==> src/rtl/maze_game_ctrl_if.sv <==
// Signal bundle between the maze game controller and its host: control pulses,
// wall map, and the registered game status outputs.
interface maze_game_ctrl_if;
    logic         start;
    logic         btn_up;
    logic         btn_down;
    logic         btn_left;
    logic         btn_right;
    logic         frame_tick;
    logic [197:0] mazestate;
    logic [7:0]   player_tile;
    logic [7:0]   counter;
    logic [2:0]   cp_progress;
    logic [2:0]   lives;
    logic [2:0]   game_state;
    logic [15:0]  elapsed;

    modport master (
        output start, btn_up, btn_down, btn_left, btn_right, frame_tick, mazestate,
        input  player_tile, counter, cp_progress, lives, game_state, elapsed
    );

    modport slave (
        input  start, btn_up, btn_down, btn_left, btn_right, frame_tick, mazestate,
        output player_tile, counter, cp_progress, lives, game_state, elapsed
    );
endinterface

==> src/rtl/maze_game_ctrl.sv <==
// Game sequencer for the 18x11 OLED maze: player moves against the wall map,
// hit flash, in-order checkpoints, lives, and win/lose.
module maze_game_ctrl #(
    parameter int START_TILE   = 19,
    parameter int FLASH_FRAMES = 30,
    parameter int LIVES        = 3
) (
    input  logic             CLK,
    input  logic             RST,
    maze_game_ctrl_if.slave  bus
);

    localparam logic [4:0] START_COL = 5'(START_TILE % 18);
    localparam logic [3:0] START_ROW = 4'(START_TILE / 18);

    typedef enum logic [2:0] {
        S_IDLE  = 3'd0,
        S_PLAY  = 3'd1,
        S_CHECK = 3'd2,
        S_HIT   = 3'd3,
        S_WIN   = 3'd4,
        S_LOSE  = 3'd5
    } state_t;

    function automatic logic [7:0] tile_of(input logic [4:0] c, input logic [3:0] r);
        return 8'(c) + 8'(r) * 8'd18;
    endfunction

    function automatic logic [7:0] next_cp(input logic [2:0] idx);
        case (idx)
            3'd0:    return 8'd31;
            3'd1:    return 8'd37;
            3'd2:    return 8'd113;
            3'd3:    return 8'd139;
            3'd4:    return 8'd178;
            default: return 8'hFF;
        endcase
    endfunction

    state_t      r_state,     w_state;
    logic [4:0]  r_col,       w_col;
    logic [3:0]  r_row,       w_row;
    logic [4:0]  r_cand_col,  w_cand_col;
    logic [3:0]  r_cand_row,  w_cand_row;
    logic [4:0]  r_resp_col,  w_resp_col;
    logic [3:0]  r_resp_row,  w_resp_row;
    logic [7:0]  r_flash_cnt, w_flash_cnt;
    logic [7:0]  r_counter,   w_counter;
    logic [2:0]  r_cp,        w_cp;
    logic [2:0]  r_lives,     w_lives;
    logic [15:0] r_elapsed,   w_elapsed;
    logic [7:0]  r_tile,      w_tile;
    logic [7:0]  w_cand_idx;

    assign w_cand_idx = tile_of(r_cand_col, r_cand_row);
    assign w_tile     = tile_of(w_col, w_row);

    always_ff @(posedge CLK or posedge RST) begin
        if (RST) begin
            r_state     <= S_IDLE;
            r_col       <= START_COL;
            r_row       <= START_ROW;
            r_cand_col  <= START_COL;
            r_cand_row  <= START_ROW;
            r_resp_col  <= START_COL;
            r_resp_row  <= START_ROW;
            r_flash_cnt <= '0;
            r_counter   <= '0;
            r_cp        <= '0;
            r_lives     <= 3'(LIVES);
            r_elapsed   <= '0;
            r_tile      <= 8'(START_TILE);
        end else begin
            r_state     <= w_state;
            r_col       <= w_col;
            r_row       <= w_row;
            r_cand_col  <= w_cand_col;
            r_cand_row  <= w_cand_row;
            r_resp_col  <= w_resp_col;
            r_resp_row  <= w_resp_row;
            r_flash_cnt <= w_flash_cnt;
            r_counter   <= w_counter;
            r_cp        <= w_cp;
            r_lives     <= w_lives;
            r_elapsed   <= w_elapsed;
            r_tile      <= w_tile;
        end
    end

    always_comb begin
        w_state     = r_state;
        w_col       = r_col;
        w_row       = r_row;
        w_cand_col  = r_cand_col;
        w_cand_row  = r_cand_row;
        w_resp_col  = r_resp_col;
        w_resp_row  = r_resp_row;
        w_flash_cnt = r_flash_cnt;
        w_counter   = r_counter;
        w_cp        = r_cp;
        w_lives     = r_lives;
        w_elapsed   = r_elapsed;

        if (bus.frame_tick && (r_state == S_PLAY || r_state == S_CHECK || r_state == S_HIT)
            && r_elapsed != 16'hFFFF)
            w_elapsed = r_elapsed + 16'd1;

        case (r_state)
            S_IDLE, S_WIN, S_LOSE: begin
                if (bus.start) begin
                    w_state     = S_PLAY;
                    w_col       = START_COL;
                    w_row       = START_ROW;
                    w_resp_col  = START_COL;
                    w_resp_row  = START_ROW;
                    w_cp        = '0;
                    w_lives     = 3'(LIVES);
                    w_elapsed   = '0;
                    w_counter   = '0;
                    w_flash_cnt = '0;
                end
            end
            S_PLAY: begin
                // Priority up > down > left > right; an off-grid winner cancels the move.
                if (bus.btn_up) begin
                    if (r_row != 4'd0) begin
                        w_cand_col = r_col;
                        w_cand_row = r_row - 4'd1;
                        w_state    = S_CHECK;
                    end
                end else if (bus.btn_down) begin
                    if (r_row != 4'd10) begin
                        w_cand_col = r_col;
                        w_cand_row = r_row + 4'd1;
                        w_state    = S_CHECK;
                    end
                end else if (bus.btn_left) begin
                    if (r_col != 5'd0) begin
                        w_cand_col = r_col - 5'd1;
                        w_cand_row = r_row;
                        w_state    = S_CHECK;
                    end
                end else if (bus.btn_right) begin
                    if (r_col != 5'd17) begin
                        w_cand_col = r_col + 5'd1;
                        w_cand_row = r_row;
                        w_state    = S_CHECK;
                    end
                end
            end
            S_CHECK: begin
                if (bus.mazestate[w_cand_idx]) begin
                    w_col   = r_cand_col;
                    w_row   = r_cand_row;
                    w_state = S_PLAY;
                    if (w_cand_idx == next_cp(r_cp)) begin
                        w_cp       = r_cp + 3'd1;
                        w_resp_col = r_cand_col;
                        w_resp_row = r_cand_row;
                        if (r_cp == 3'd4)
                            w_state = S_WIN;
                    end
                end else begin
                    w_counter   = 8'd255;
                    w_lives     = r_lives - 3'd1;
                    w_flash_cnt = 8'(FLASH_FRAMES);
                    w_state     = S_HIT;
                end
            end
            S_HIT: begin
                if (bus.frame_tick) begin
                    w_flash_cnt = r_flash_cnt - 8'd1;
                    if (r_flash_cnt == 8'd1) begin
                        w_col = r_resp_col;
                        w_row = r_resp_row;
                        if (r_lives == 3'd0) begin
                            w_state = S_LOSE;
                        end else begin
                            w_counter = '0;
                            w_state   = S_PLAY;
                        end
                    end
                end
            end
            default: w_state = S_IDLE;
        endcase
    end

    assign bus.player_tile = r_tile;
    assign bus.counter     = r_counter;
    assign bus.cp_progress = r_cp;
    assign bus.lives       = r_lives;
    assign bus.game_state  = r_state;
    assign bus.elapsed     = r_elapsed;

endmodule

==> src/flat_wrapper.sv <==
// flat-port wrapper written by rule: the top's interface ports become plain ports
module maze_game_ctrl_flat 
#(
    parameter int START_TILE   = 19,
    parameter int FLASH_FRAMES = 30,
    parameter int LIVES        = 3
)
  (CLK, RST, bus_start, bus_btn_up, bus_btn_down, bus_btn_left, bus_btn_right, bus_frame_tick, bus_mazestate, bus_player_tile, bus_counter, bus_cp_progress, bus_lives, bus_game_state, bus_elapsed);
  maze_game_ctrl_if bus_i ();
  input  logic CLK;
  input  logic RST;
  input wire logic [$bits(bus_i.start)-1:0] bus_start;
  input wire logic [$bits(bus_i.btn_up)-1:0] bus_btn_up;
  input wire logic [$bits(bus_i.btn_down)-1:0] bus_btn_down;
  input wire logic [$bits(bus_i.btn_left)-1:0] bus_btn_left;
  input wire logic [$bits(bus_i.btn_right)-1:0] bus_btn_right;
  input wire logic [$bits(bus_i.frame_tick)-1:0] bus_frame_tick;
  input wire logic [$bits(bus_i.mazestate)-1:0] bus_mazestate;
  output wire logic [$bits(bus_i.player_tile)-1:0] bus_player_tile;
  output wire logic [$bits(bus_i.counter)-1:0] bus_counter;
  output wire logic [$bits(bus_i.cp_progress)-1:0] bus_cp_progress;
  output wire logic [$bits(bus_i.lives)-1:0] bus_lives;
  output wire logic [$bits(bus_i.game_state)-1:0] bus_game_state;
  output wire logic [$bits(bus_i.elapsed)-1:0] bus_elapsed;
  assign bus_i.start = bus_start;
  assign bus_i.btn_up = bus_btn_up;
  assign bus_i.btn_down = bus_btn_down;
  assign bus_i.btn_left = bus_btn_left;
  assign bus_i.btn_right = bus_btn_right;
  assign bus_i.frame_tick = bus_frame_tick;
  assign bus_i.mazestate = bus_mazestate;
  assign bus_player_tile = bus_i.player_tile;
  assign bus_counter = bus_i.counter;
  assign bus_cp_progress = bus_i.cp_progress;
  assign bus_lives = bus_i.lives;
  assign bus_game_state = bus_i.game_state;
  assign bus_elapsed = bus_i.elapsed;
  maze_game_ctrl #(.START_TILE(START_TILE), .FLASH_FRAMES(FLASH_FRAMES), .LIVES(LIVES)) u_core (.CLK(CLK), .RST(RST), .bus(bus_i));
endmodule
==> config.mk <==
export PLATFORM = asap7
export DESIGN_NAME = maze_game_ctrl_flat
export DESIGN_NICKNAME = d
export VERILOG_FILES = /design/src/rtl/maze_game_ctrl_if.sv /design/src/rtl/maze_game_ctrl.sv /design/src/flat_wrapper.sv
export SDC_FILE = /design/constraint.sdc
export NUM_CORES = 1
export LEC_CHECK = 0
export ABC_AREA = 1
export BUFFER_PORTS_ARGS = -buffer_cell BUFx4_ASAP7_75t_R
export CAP_MARGIN = 25
export CORE_MARGIN = 2
export CORE_UTILIZATION = 51
export CORNER = WC
export CTS_CLUSTER_SIZE = 20
export DETAILED_ROUTE_END_ITERATION = 7
export GPL_TIMING_DRIVEN = 1
export PLACE_DENSITY = 0.8
export SLEW_MARGIN = 20
export SYNTH_ARGS = -nofsm -noshare
export SYNTH_HDL_FRONTEND = slang
export SYNTH_SLANG_ARGS = --single-unit
==> constraint.sdc <==
# times in ps, capacitances in fF
create_clock -name CLK -period 902 [get_ports CLK]
set_input_delay 135.3 -clock CLK [delete_from_list [all_inputs] [get_ports CLK]]
set_output_delay 135.3 -clock CLK [all_outputs]
set_load 2 [all_outputs]
Word level (Yosys, flattened, before mapping)
Cells that the tools add are included.

Add/subtract/negate cells: 10. Multiply operators: 2. $lt $le $gt $ge: 1. Eq/ne operators: 29. Muxes and demuxes: 74. Reduce and logical (&&, ||, !) cells: 20.

Operator list (count): $mux 5 (15); $mux 8 (9); $mux 3 (20); $mux 4 (15); $mux 16 (3); $pmux 8 s3 (2); $pmux 8 s5 (1); $ne 5x5->1 const B (4); $add 16x1->16 const B (1); $add 5x8->8 (2); $ne 16x16->1 const B (1); $pmux 5 s3 (1); $mul 4x4->7 const B (2); $ne 2x2->1 const B (7); $eq 3x2->1 const B (4); $pmux 3 s2 (2); $pmux 3 s4 (1); $pmux 4 s3 (1); $reduce_and 6->1 (2); $reduce_bool 4->1 (3); $pmux 5 s2 (1); $eq 3x3->1 const B (3); $logic_not 3->1 (3); $lt 8x9->1 const B (1); 27 further kinds (32).

Bits in registers: 76. Input bits: 206. Output and inout bits: 41. Word-level logic and storage cells: 149.

Logic depth before layout (Yosys ltp)
Gate-level depths: netlist (run 1).

Depth in word-level cells: 10. Gate-level depth with buffers: 27.

Worst setup path after synthesis (run 1)
No wires, ideal clock.

Path kind: flip-flop to flip-flop. Start: reg u_core.r_cand_row[0]. End: reg u_core.r_tile[6], in the netlist u_core.bus.player_tile[6]. Setup time: 34.6 ps. Arrival time: 961.3 ps. Data required time: 867.4 ps. Setup slack: -93.9 ps. Stages on the path, launching flop included: 25. Buffers on the path: 4. Clock period less this slack: 995.9 ps. Cells stage by stage: DFFASRHQNx1 BUFx6f NOR2x1 INVx1 FAx1 BUFx2 INVx1 BUFx3 OAI21x1 NOR2x1 OAI21x1 AOI21x1 OAI21x1 AOI21x1 OAI21x1 NAND2x2 OAI21x1 AO21x1 BUFx2 AND2x2 AOI21x1 OAI21x1 FAx1 FAx1 XOR2x2.

Elaborated cells on any way between the ends: 10.

RTL lines: start: declaration (line maze_game_ctrl.sv:44) `logic [3:0] r_cand_row, w_cand_row;`; start signal: assignment (line maze_game_ctrl.sv:78) `r_cand_row <= w_cand_row;`; $mul 4x4->7 (line maze_game_ctrl.sv:26) `return 8'(c) + 8'(r) * 8'd18;`; $add 5x8->8 (line maze_game_ctrl.sv:26); $bmux 1 s8 (line maze_game_ctrl.sv:152) `if (bus.mazestate[w_cand_idx]) begin`; $mux 1 (not written as such) (line maze_game_ctrl.sv:152); $mux 5 (line maze_game_ctrl.sv:152); $pmux 5 s3 (line maze_game_ctrl.sv:108) `case (r_state)`; via u_core.w_col[1] (line maze_game_ctrl.sv:41) `logic [4:0] r_col, w_col;`; $add 5x8->8 (line maze_game_ctrl.sv:26); via u_core.w_tile[6] (line maze_game_ctrl.sv:52) `logic [7:0] r_tile, w_tile;`; end signal: assignment (line maze_game_ctrl.sv:72) `r_tile <= 8'(START_TILE);`; end signal: assignment (line maze_game_ctrl.sv:86) `r_tile <= w_tile;`; end: declaration (line maze_game_ctrl.sv:52).

The timed path passes the listed nets, and every way through them passes these cells. The select of a mux whose other input is x is not followed. A chain may end at the register's enable or synchronous reset.

Worst setup path after layout (run 1)
Start: reg u_core.r_cand_row[0]. End: reg u_core.r_tile[6], in the netlist u_core.bus.player_tile[6].

Longest elaborated chain between the ends: 8. Elaborated cells on any way between the ends: 10.

RTL lines: $mul 4x4->7 (line maze_game_ctrl.sv:26); $add 5x8->8 (line maze_game_ctrl.sv:26); $bmux 1 s8 (line maze_game_ctrl.sv:152); $mux 1 (not written as such) (line maze_game_ctrl.sv:152); $mux 4 (line maze_game_ctrl.sv:152); $pmux 4 s3 (line maze_game_ctrl.sv:108); via u_core.w_row[3] (line maze_game_ctrl.sv:42) `logic [3:0] r_row, w_row;`; $mul 4x4->7 (line maze_game_ctrl.sv:26); $add 5x8->8 (line maze_game_ctrl.sv:26); via u_core.w_tile[6] (line maze_game_ctrl.sv:52).

The timed path passes the listed nets, and every way through them passes these cells. The select of a mux whose other input is x is not followed.

==> impl_metrics.tcl, run 1 <==
set metrics [dict create \
    yosys.cell_types.count 42 \
    die_w_um 20.1 \
    path_delay_family "compound AO/OA/AOI/OAI gates" \
    max_cap_violations 0 \
    synth_area_leader "DFFASRHQNx1_ASAP7_75t_R" \
    critical_path_required_ps 965 \
    antenna_cells 0 \
    ys.warnings.count 1 \
    outcome "finished, violations left" \
    worst_path_largest_cell_delay_ps 112 \
    post-route-min-period_ps 905 \
    final_max_slew_viol_count 0 \
    holdPathStages 1 \
    cp_common_cell "OAI21x1_ASAP7_75t_R" \
    worstPathArrival_ps 967 \
    post_route_cells_drive_above_1_share_pct 28.9 \
    timing_worst_setup_path_type "flop to flop" \
    stdcell_count 1718 \
    design.final.nets 1807 \
    grt_pass1_wl_mm 5.29 \
    area_growth_pct 27.1 \
    syn-instance-count 1247 \
    synth.ff_latch_count 68 \
    i_o_pin_count 247 \
    gr-total-overflow 0 \
    synth.top_cells.by_area "DFFASRHQNx1_ASAP7_75t_R (19%), OAI21x1_ASAP7_75t_R (17%), NAND2x1_ASAP7_75t_R (12%)" \
    cts_tree "built" \
    grt_start_max_net_pins 38 \
    cts-buffers-inserted 9 \
    dp.final_hpwl_mm 2.89 \
    vias_per_cell 6.59 \
    critical-path-slowest-cell "DFFASRHQNx1_ASAP7_75t_R" \
    final_antenna_net_count 0 \
    crit_path_cell_trace "NOR2x2, INVx2, FAx1, BUFx8, BUFx6f, OAI21x1, NOR2x1, OAI21x1, AOI21x1, OAI21x1, AOI21x1, BUFx2, OAI21x1, AOI21x1, BUFx3, OAI21x1, XOR2x2, FAx1, FAx1, XOR2x2" \
    finalSetupViolations 1 \
    final_core_utilization_pct 65.9 \
    synth_top_area_share_pct 19.5 \
    clkTransAtPathRegs_ps 34 \
    drt_pre_antenna_iters 4 \
    placeableCoreArea_um2 255 \
    seq_area_frac_synth_pct 19.5 \
    via_count 11300 \
    clock_tree.root_cell "BUFx4_ASAP7_75t_R" \
    detail_route.wl_per_cell_um 1.97 \
    placed_cells_incl_taps 1695 \
    std_cell_rows 59 \
    worst_skew_pair.late_latency_ps 91 \
    global_route.usage.total_pct 9.81 \
    timing.clock.skew_ps 6.08 \
    critPathBufInv 5 \
    worst_setup_path_end_kind "flop" \
    netlist_top_cells_count "INVx1_ASAP7_75t_R (238), OAI21x1_ASAP7_75t_R (191), NAND2x1_ASAP7_75t_R (189)" \
    final-hold-violation-count 0 \
    worstHoldPathType "flop to flop" \
    die_height_um 20.1 \
    detail_route.drc_violations 0 \
    violations_in_the_final_reports "setup timing" \
    dominantRegCellSynth "DFFASRHQNx1_ASAP7_75t_R" \
    placement.io_buffers 246 \
    min_period_over_period_pct 100 \
    critical_path_cell_count 20 \
    fin_tns_setup_ps -2.70 \
    ctsLongestPathBuffers 2 \
    syn_area_per_cell_um2 0.106 \
    cts.sinks 68 \
    initial_utilization_pct 51.8 \
    synthArstFlopShare_pct 100 \
    rsz0062_at_grt "true" \
    finalWeightedCongestion 0.598 \
    clock_tree.htree_level_count 3 \
    timing.fmax_mhz 1110 \
    worst_slew_pin_slew_ps 229 \
    grt_pass1_vias 10500 \
    detailedRoute.firstIterationViolations 202 \
    worst_slew_margin_rel_pct 28.5 \
    sum_of_routed_wire_length_over_all_layers_mm 3.38 \
    yosysMostFrequentCell "INVx1_ASAP7_75t_R" \
    holdBufCountCts 0 \
    crit_fanout 8 \
    m3WireLength_mm 1.61 \
    worst_slack_ps -2.70 \
    wl_m4_um 372 \
    worstRegToRegCells 20 \
    worstSetupStartpointType "flop" \
    drt-m2-wl_mm 1.21 \
    die_area_um2 404 \
    post_synthesis_instance_area_um2 132 \
]
worst reg2reg max path: cells and delay by family (launching register included):
family	cells	stage delay (ps)
compound gates	8	234
xor+xnor	2	110
fa+ha+maj	3	176
buf+inv	5	191
flops	1	112
simple gates	2	55
final timing paths:
kind	start	end	slack, ps
setup / recovery	u_core.r_cand_row[0]	u_core.bus.player_tile[6]	-3
setup reg to reg	u_core.r_cand_row[0]	u_core.bus.player_tile[6]	-3
max in group asynchronous	RST	u_core.bus.player_tile[1]	594
hold / removal	u_core.bus.elapsed[11]	u_core.bus.elapsed[11]	85
min in group asynchronous	RST	u_core.bus.elapsed[6]	86
hold reg to reg	u_core.bus.elapsed[11]	u_core.bus.elapsed[11]	85
repair_timing:
item,in CTS,in global routing
endpoints found under the setup margin,3,3
gates resized for setup,9,9
setup buffers,1,5
cloned,0,1
pin swaps,8,13
cell usage in the layout (no fill, tap or decap), drive strengths merged, types with 34 or more instances in the layout:
cell type	Yosys	final
AOI21	89	89
AO21	66	66
NOR2	160	160
INV	243	247
BUF	73	355
AND2	34	34
OAI21	191	191
DFFASRHQN	68	68
NAND2	191	191
AND3	37	37
TIEHI	1	68
layout make-up:
cell class,count,area [um2]
clock buffers,13,1.44
clock inverters,3,0.233
fillers,1410,87.2
inverters,243,11.0
multi-input cells,862,88.9
flip-flops and latches,68,25.8
well taps,118,3.44
tie cells,68,2.97
repair buffers,342,34.5
repair inverters,1,0.102
stage by stage:
stage          worst slack (ps)  hold slack, ps  instance area (um2)
2_1_floorplan             -27.1            79.4                  136
3_3_place_gp              -1.77            83.5                  165
3_5_place_dp              -15.6            85.4                  165
4_1_cts                  0.0112            85.1                  168
5_1_grt                   -33.3            82.8                  168
6_report                  -2.70            84.8                  168
sequential cells by signal, indices dropped and copies added, names as in the netlist:
register and count:
u_core.bus.elapsed 16, u_core.r_flash_cnt 8, u_core.bus.player_tile 7, u_core.r_cand_col 5, u_core.r_col 5, u_core.r_resp_col 5, u_core.r_cand_row 4, u_core.r_resp_row 4
u_core.r_row 4, u_core.bus.cp_progress 3, u_core.bus.game_state 3, u_core.bus.lives 3, u_core.bus.counter 1
per-layer routing:
metal / vias up / global-route usage (%) / part of all wire (%)
M3: 710 / 19.6 / 48
M7: - / 0 / 0
M6: 0 / 0 / 0
M4: 163 / 2.51 / 11
M5: 0 / 3.32 / 5.5
M1: 4501 / - / -
M2: 5951 / 22.3 / 36
cell families (layout without fill, tap and decap cells):
kind of cell | after synthesis | count (layout) | synth area share (%)
buffers and inverters | 316 | 602 | 13.4
other | 1 | 68 | 0.0330
AOI/OAI and AO/OA | 372 | 372 | 31.6
xor gates and xnor gates | 38 | 38 | 4.63
DFF | 68 | 68 | 19.5
adders and majority gates | 8 | 8 | 1.12
and+or+nand+nor | 444 | 444 | 29.8
Power of run 1 is not shown: default switching activity piles up to over one toggle a cycle in this logic, so the estimate is an artifact.
==> inputs of run 2 (changes only) <==
Settings changed: CORE_MARGIN 2 to 1.5.
==> impl_metrics.tcl, run 2 (same netlist as run 1, synthesis figures left out) <==
set metrics [dict create \
    outcome "finished, violations left" \
    violations_in_the_final_reports "setup timing" \
    global_route.usage.total_pct 10.3 \
    worst_setup_path_end_kind "flop" \
    cts_tree "built" \
    max_cap_violations 0 \
    finalWeightedCongestion 0.578 \
    timing.clock.skew_ps 6.57 \
    detail_route.wl_per_cell_um 1.86 \
    post-route-min-period_ps 906 \
    grt_start_max_net_pins 53 \
    highest_count_cells_in_the_layout_ignoring_fill_and_taps "BUFx4_ASAP7_75t_R (255), INVx1_ASAP7_75t_R (234), OAI21x1_ASAP7_75t_R (191)" \
    initial_utilization_pct 51.6 \
    worstPathArrival_ps 969 \
    clkTransAtPathRegs_ps 32 \
    worst_slew_margin_rel_pct 27.2 \
    min_period_over_period_pct 100 \
    drt_pre_antenna_iters 4 \
    m3WireLength_mm 1.51 \
    vias_per_cell 6.60 \
    die_area_um2 365 \
    placed_cells_incl_taps 1685 \
    worstRegToRegCells 22 \
    gr-total-overflow 0 \
    post_route_cells_drive_above_1_share_pct 28.6 \
    final_max_slew_viol_count 0 \
    die_height_um 19.1 \
    std_cell_rows 59 \
    area_growth_pct 27.3 \
    wl_m4_um 320 \
    critical_path_required_ps 964 \
    regToRegStartpoint "u_core.r_cand_row[0]" \
    final_core_utilization_pct 65.8 \
    stdcell_count 1711 \
    final_design_area_no_fill_um2 169 \
    die_w_um 19.1 \
    cts.sinks 68 \
    placed_cell_area_um2 165 \
    timing_worst_setup_path_type "flop to flop" \
    final-hold-violation-count 0 \
    worst_slack_ps -4.47 \
    i_o_pin_count 247 \
    layout.cells.most_common "BUFx4_ASAP7_75t_R" \
    r2r-end "u_core.bus.player_tile[6]" \
    crit_fanout 8 \
    final_antenna_net_count 0 \
    ctsLongestPathBuffers 2 \
    grt_pass1_vias 10400 \
    antenna_cells 0 \
    clock_tree.htree_level_count 3 \
    largest_register_ff_count 16 \
    detail_route.drc_violations 0 \
    drt-m2-wl_mm 1.18 \
    via_count 11300 \
    worst_slew_pin_slew_ps 233 \
    worst_skew_pair.late_latency_ps 92 \
    placeableCoreArea_um2 256 \
    placement.io_buffers 246 \
    timing.fmax_mhz 1100 \
    dp.final_hpwl_mm 2.71 \
    worstSetupStartpointType "flop" \
    finalSetupViolations 1 \
    clock_tree.root_cell "BUFx4_ASAP7_75t_R" \
    detailedRoute.firstIterationViolations 167 \
    hold_ws_ps 61.9 \
    sum_of_routed_wire_length_over_all_layers_mm 3.19 \
    design.final.nets 1800 \
    regToRegSetupSlack_ps -4 \
    rsz0062_at_grt "true" \
    cts-buffers-inserted 9 \
    worstHoldPathType "primary input to async pin" \
    grt_pass1_wl_mm 5.05 \
]
[run 2: changes by cell type in the layout (fill, tap and decap cells not counted), moves of 2 or more]
cell / previous run / this run
BUFx10_ASAP7_75t_R: 1 / 3
BUFx5_ASAP7_75t_R: 5 / 3
BUFx2_ASAP7_75t_R: 50 / 55
BUFx6f_ASAP7_75t_R: 18 / 12
BUFx12f_ASAP7_75t_R: 2 / 8
BUFx3_ASAP7_75t_R: 21 / 10
[run 2: worst max-delay path by stage]
stage                         start                        end  slack (ps)  cells after the start
2_1_floorplan  u_core.r_cand_row[0]  u_core.bus.player_tile[6]         -27                     24
3_3_place_gp   u_core.r_cand_row[0]  u_core.bus.player_tile[6]           2                     22
3_5_place_dp   u_core.r_cand_row[0]  u_core.bus.player_tile[6]         -20                     22
4_1_cts        u_core.r_cand_row[0]  u_core.bus.player_tile[6]          -2                     21
5_1_grt        u_core.r_cand_row[0]  u_core.bus.player_tile[7]         -37                     23
6_report       u_core.r_cand_row[0]  u_core.bus.player_tile[6]          -4                     22
[run 2: per-stage QoR]
stage          worst slack, ps  TNS, ps
6_report                 -4.47    -4.47
5_1_grt                  -36.6    -91.6
4_1_cts                  -1.68    -1.68
3_5_place_dp             -20.2    -31.7
3_3_place_gp              1.61        0
2_1_floorplan            -27.1    -52.7
[run 2: critical path: stages, from the launching register on]
cell,delay [ps]
DFFASRHQNx1_ASAP7_75t_R,111
NOR2x2_ASAP7_75t_R,25
INVx2_ASAP7_75t_R,15
FAx1_ASAP7_75t_R,83
BUFx8_ASAP7_75t_R,58
INVx11_ASAP7_75t_R,21
BUFx12f_ASAP7_75t_R,31
OAI21x1_ASAP7_75t_R,17
NOR2x1_ASAP7_75t_R,27
OAI21x1_ASAP7_75t_R,21
AOI21x1_ASAP7_75t_R,25
OAI21x1_ASAP7_75t_R,21
AOI21x1_ASAP7_75t_R,31
OAI21x1_ASAP7_75t_R,33
BUFx3_ASAP7_75t_R,39
AOI21x1_ASAP7_75t_R,23
AOI21x1_ASAP7_75t_R,22
AOI21x1_ASAP7_75t_R,29
BUFx3_ASAP7_75t_R,34
XOR2x2_ASAP7_75t_R,43
FAx1_ASAP7_75t_R,56
FAx1_ASAP7_75t_R,48
XOR2x2_ASAP7_75t_R,59
[run 2: final cells by class]
class,instances,area (um2)
multi-input cells,862,88.9
fillers,1422,87.8
repair buffers,336,34.5
flip-flops and latches,68,25.8
inverters,243,11.0
well taps,118,3.44
tie cells,68,2.97
clock buffers,14,1.78
clock inverters,2,0.146
[run 2: layer usage]
metal	vias to the layer above	share of wire, %	GRT usage, %
M6	2	0	0
M1	4487	-	-
M5	2	5.6	3.46
M4	161	10	2.31
M3	682	47	20.6
M7	-	0.063	0
M2	5952	37	24.0
[run 2: timing repair]
| action | 4_1_cts | 5_1_grt |
|---|---|---|
| hold buffers | 0 | 0 |
| endpoints found under the setup margin | 3 | 3 |
| pin swaps | 7 | 8 |
| resized for setup | 8 | 8 |
| setup buffers | 2 | 6 |
Power of run 2 is left out for the same reason.
==> inputs of run 3 (changes only) <==
Settings changed: RECOVER_POWER set to 50, REMOVE_ABC_BUFFERS set to 1.
==> impl_metrics.tcl, run 3 (same netlist as run 1, synthesis figures left out) <==
set metrics [dict create \
    post-route-min-period_ps 917 \
    antenna_cells 0 \
    timing.fmax_mhz 1090 \
    final_max_slew_viol_count 45 \
    worst_slew_pin_slew_ps 601 \
    worst_slew_margin_rel_pct -87.7 \
    vias_per_cell 6.60 \
    placed_cell_area_um2 164 \
    worstSetupStartpointType "flop" \
    placed_cells_incl_taps 1684 \
    stdcell_count 1716 \
    die_height_um 19.1 \
    detail_route.drc_violations 0 \
    post_route_cells_drive_above_1_share_pct 28.6 \
    multi_input_logic_area_um2 88.8 \
    largest_register_ff_count 16 \
    final-hold-violation-count 0 \
    worst_slack_ps -14.8 \
    design.final.nets 1807 \
    max_cap_violations 0 \
    holdBufCountCts 0 \
    final_antenna_net_count 0 \
    layout.cells.most_common "BUFx4_ASAP7_75t_R" \
    sum_of_routed_wire_length_over_all_layers_mm 3.26 \
    initial_utilization_pct 51.6 \
    std_cell_rows 59 \
    crit_fanout 7 \
    timing_worst_setup_path_type "flop to flop" \
    worst_setup_path_end_kind "flop" \
    worstPathArrival_ps 978 \
    grt_pass1_wl_mm 5.13 \
    grt_pass1_vias 10700 \
    worst_skew_pair.late_latency_ps 91 \
    ctsLongestPathBuffers 2 \
    placement.io_buffers 246 \
    clock_tree.root_cell "BUFx4_ASAP7_75t_R" \
    hold_ws_ps 84.8 \
    cts_tree "built" \
    clock_tree.htree_level_count 3 \
    clkTransAtPathRegs_ps 32 \
    timing.clock.skew_ps 6.34 \
    fill_cells 1466 \
    critical_path_required_ps 963 \
    finalWeightedCongestion 0.591 \
    die_w_um 19.1 \
    dp.final_hpwl_mm 2.72 \
    highest_count_cells_in_the_layout_ignoring_fill_and_taps "BUFx4_ASAP7_75t_R (255), INVx1_ASAP7_75t_R (236), OAI21x1_ASAP7_75t_R (191)" \
    global_route.usage.total_pct 10.5 \
    seqCellArea_um2 25.8 \
    final_design_area_no_fill_um2 168 \
    worstHoldPathType "flop to flop" \
    min_period_over_period_pct 102 \
    finalSetupViolations 2 \
    cts-buffers-inserted 9 \
    outcome "finished, violations left" \
    gr-total-overflow 0 \
    via_count 11300 \
    violations_in_the_final_reports "slew limit, setup timing" \
    detailedRoute.firstIterationViolations 159 \
    rsz0062_at_grt "true" \
    area_growth_pct 26.8 \
    cts.sinks 68 \
    grt_start_max_net_pins 45 \
    drt_pre_antenna_iters 4 \
    detail_route.wl_per_cell_um 1.90 \
    i_o_pin_count 247 \
    die_area_um2 365 \
    placeableCoreArea_um2 256 \
]
run 3: cell types whose count changed in the layout (fill, tap and decap cells not counted), moves of 2 or more:
cell / change
BUFx12f_ASAP7_75t_R: -4
INVx3_ASAP7_75t_R: -2
BUFx10_ASAP7_75t_R: -2
BUFx3_ASAP7_75t_R: +6
INVx1_ASAP7_75t_R: +2
BUFx2_ASAP7_75t_R: +5
run 3: path summary, 6_finish.rpt:
check | to | from | depth (start not counted) | slack [ps]
min in group asynchronous | u_core.bus.elapsed[5] | RST | 2 | 220
max in group asynchronous | u_core.r_cand_row[0] | RST | 3 | 343
hold / removal | u_core.bus.elapsed[11] | u_core.bus.elapsed[11] | 1 | 85
setup reg to reg | u_core.bus.player_tile[6] | u_core.r_cand_row[0] | 22 | -15
hold reg to reg | u_core.bus.elapsed[11] | u_core.bus.elapsed[11] | 1 | 85
setup / recovery | u_core.bus.player_tile[6] | u_core.r_cand_row[0] | 22 | -15
run 3: layer usage:
layer  vias to the layer above  routed length (um)  GRT usage [%]
M2                        6027                1220           24.5
M5                           0                 143           2.79
M4                         126                 328           2.47
M7                           -                   0              0
M1                        4499                   -              -
M3                         671                1560           21.3
M6                           0                   0              0
run 3: cell type report:
cell class              instances  area share, %
clock inverters                 1         0.0434
repair buffers                343           20.5
clock buffers                  13          0.921
multi-input cells             862           52.9
inverters                     243           6.49
flip-flops and latches         68           15.4
well taps                     118           2.05
tie cells                      68           1.77
run 3: repair_timing:
item / in CTS / in global routing
setup buffers: 13 / 3
setup endpoints to repair: 4 / 4
gates resized for setup: 15 / 5
pin swaps: 15 / 20
gates cloned: 2 / 0
run 3: stage by stage:
stage / setup TNS, ps / util [%] / setup slack, ps
after global placement: -91.2 / 64.0 / -40.1
after global routing: -128 / 65.5 / -46.7
after CTS: -34.7 / 65.3 / -21.5
after floorplan: -84903 / - / -2105
after detailed placement: -159 / 64.0 / -56.7
final: -24.9 / 65.5 / -14.8
run 3: critical path, stage by stage (launching register included):
cell and delay, ps:
DFFASRHQNx1_ASAP7_75t_R 101, NOR2x1_ASAP7_75t_R 27, INVx1_ASAP7_75t_R 22, FAx1_ASAP7_75t_R 88, BUFx3_ASAP7_75t_R 53, INVx6_ASAP7_75t_R 24
BUFx12f_ASAP7_75t_R 33, OAI21x1_ASAP7_75t_R 23, NOR2x1_ASAP7_75t_R 25, OAI21x1_ASAP7_75t_R 18, AOI21x1_ASAP7_75t_R 24, OAI21x1_ASAP7_75t_R 26
AOI21x1_ASAP7_75t_R 30, OAI21x1_ASAP7_75t_R 29, BUFx2_ASAP7_75t_R 42, AOI21x1_ASAP7_75t_R 24, AOI21x1_ASAP7_75t_R 25, AOI21x1_ASAP7_75t_R 24
BUFx2_ASAP7_75t_R 37, XOR2x2_ASAP7_75t_R 46, FAx1_ASAP7_75t_R 54, FAx1_ASAP7_75t_R 46, XOR2x2_ASAP7_75t_R 58
Power of run 3 is left out for the same reason.
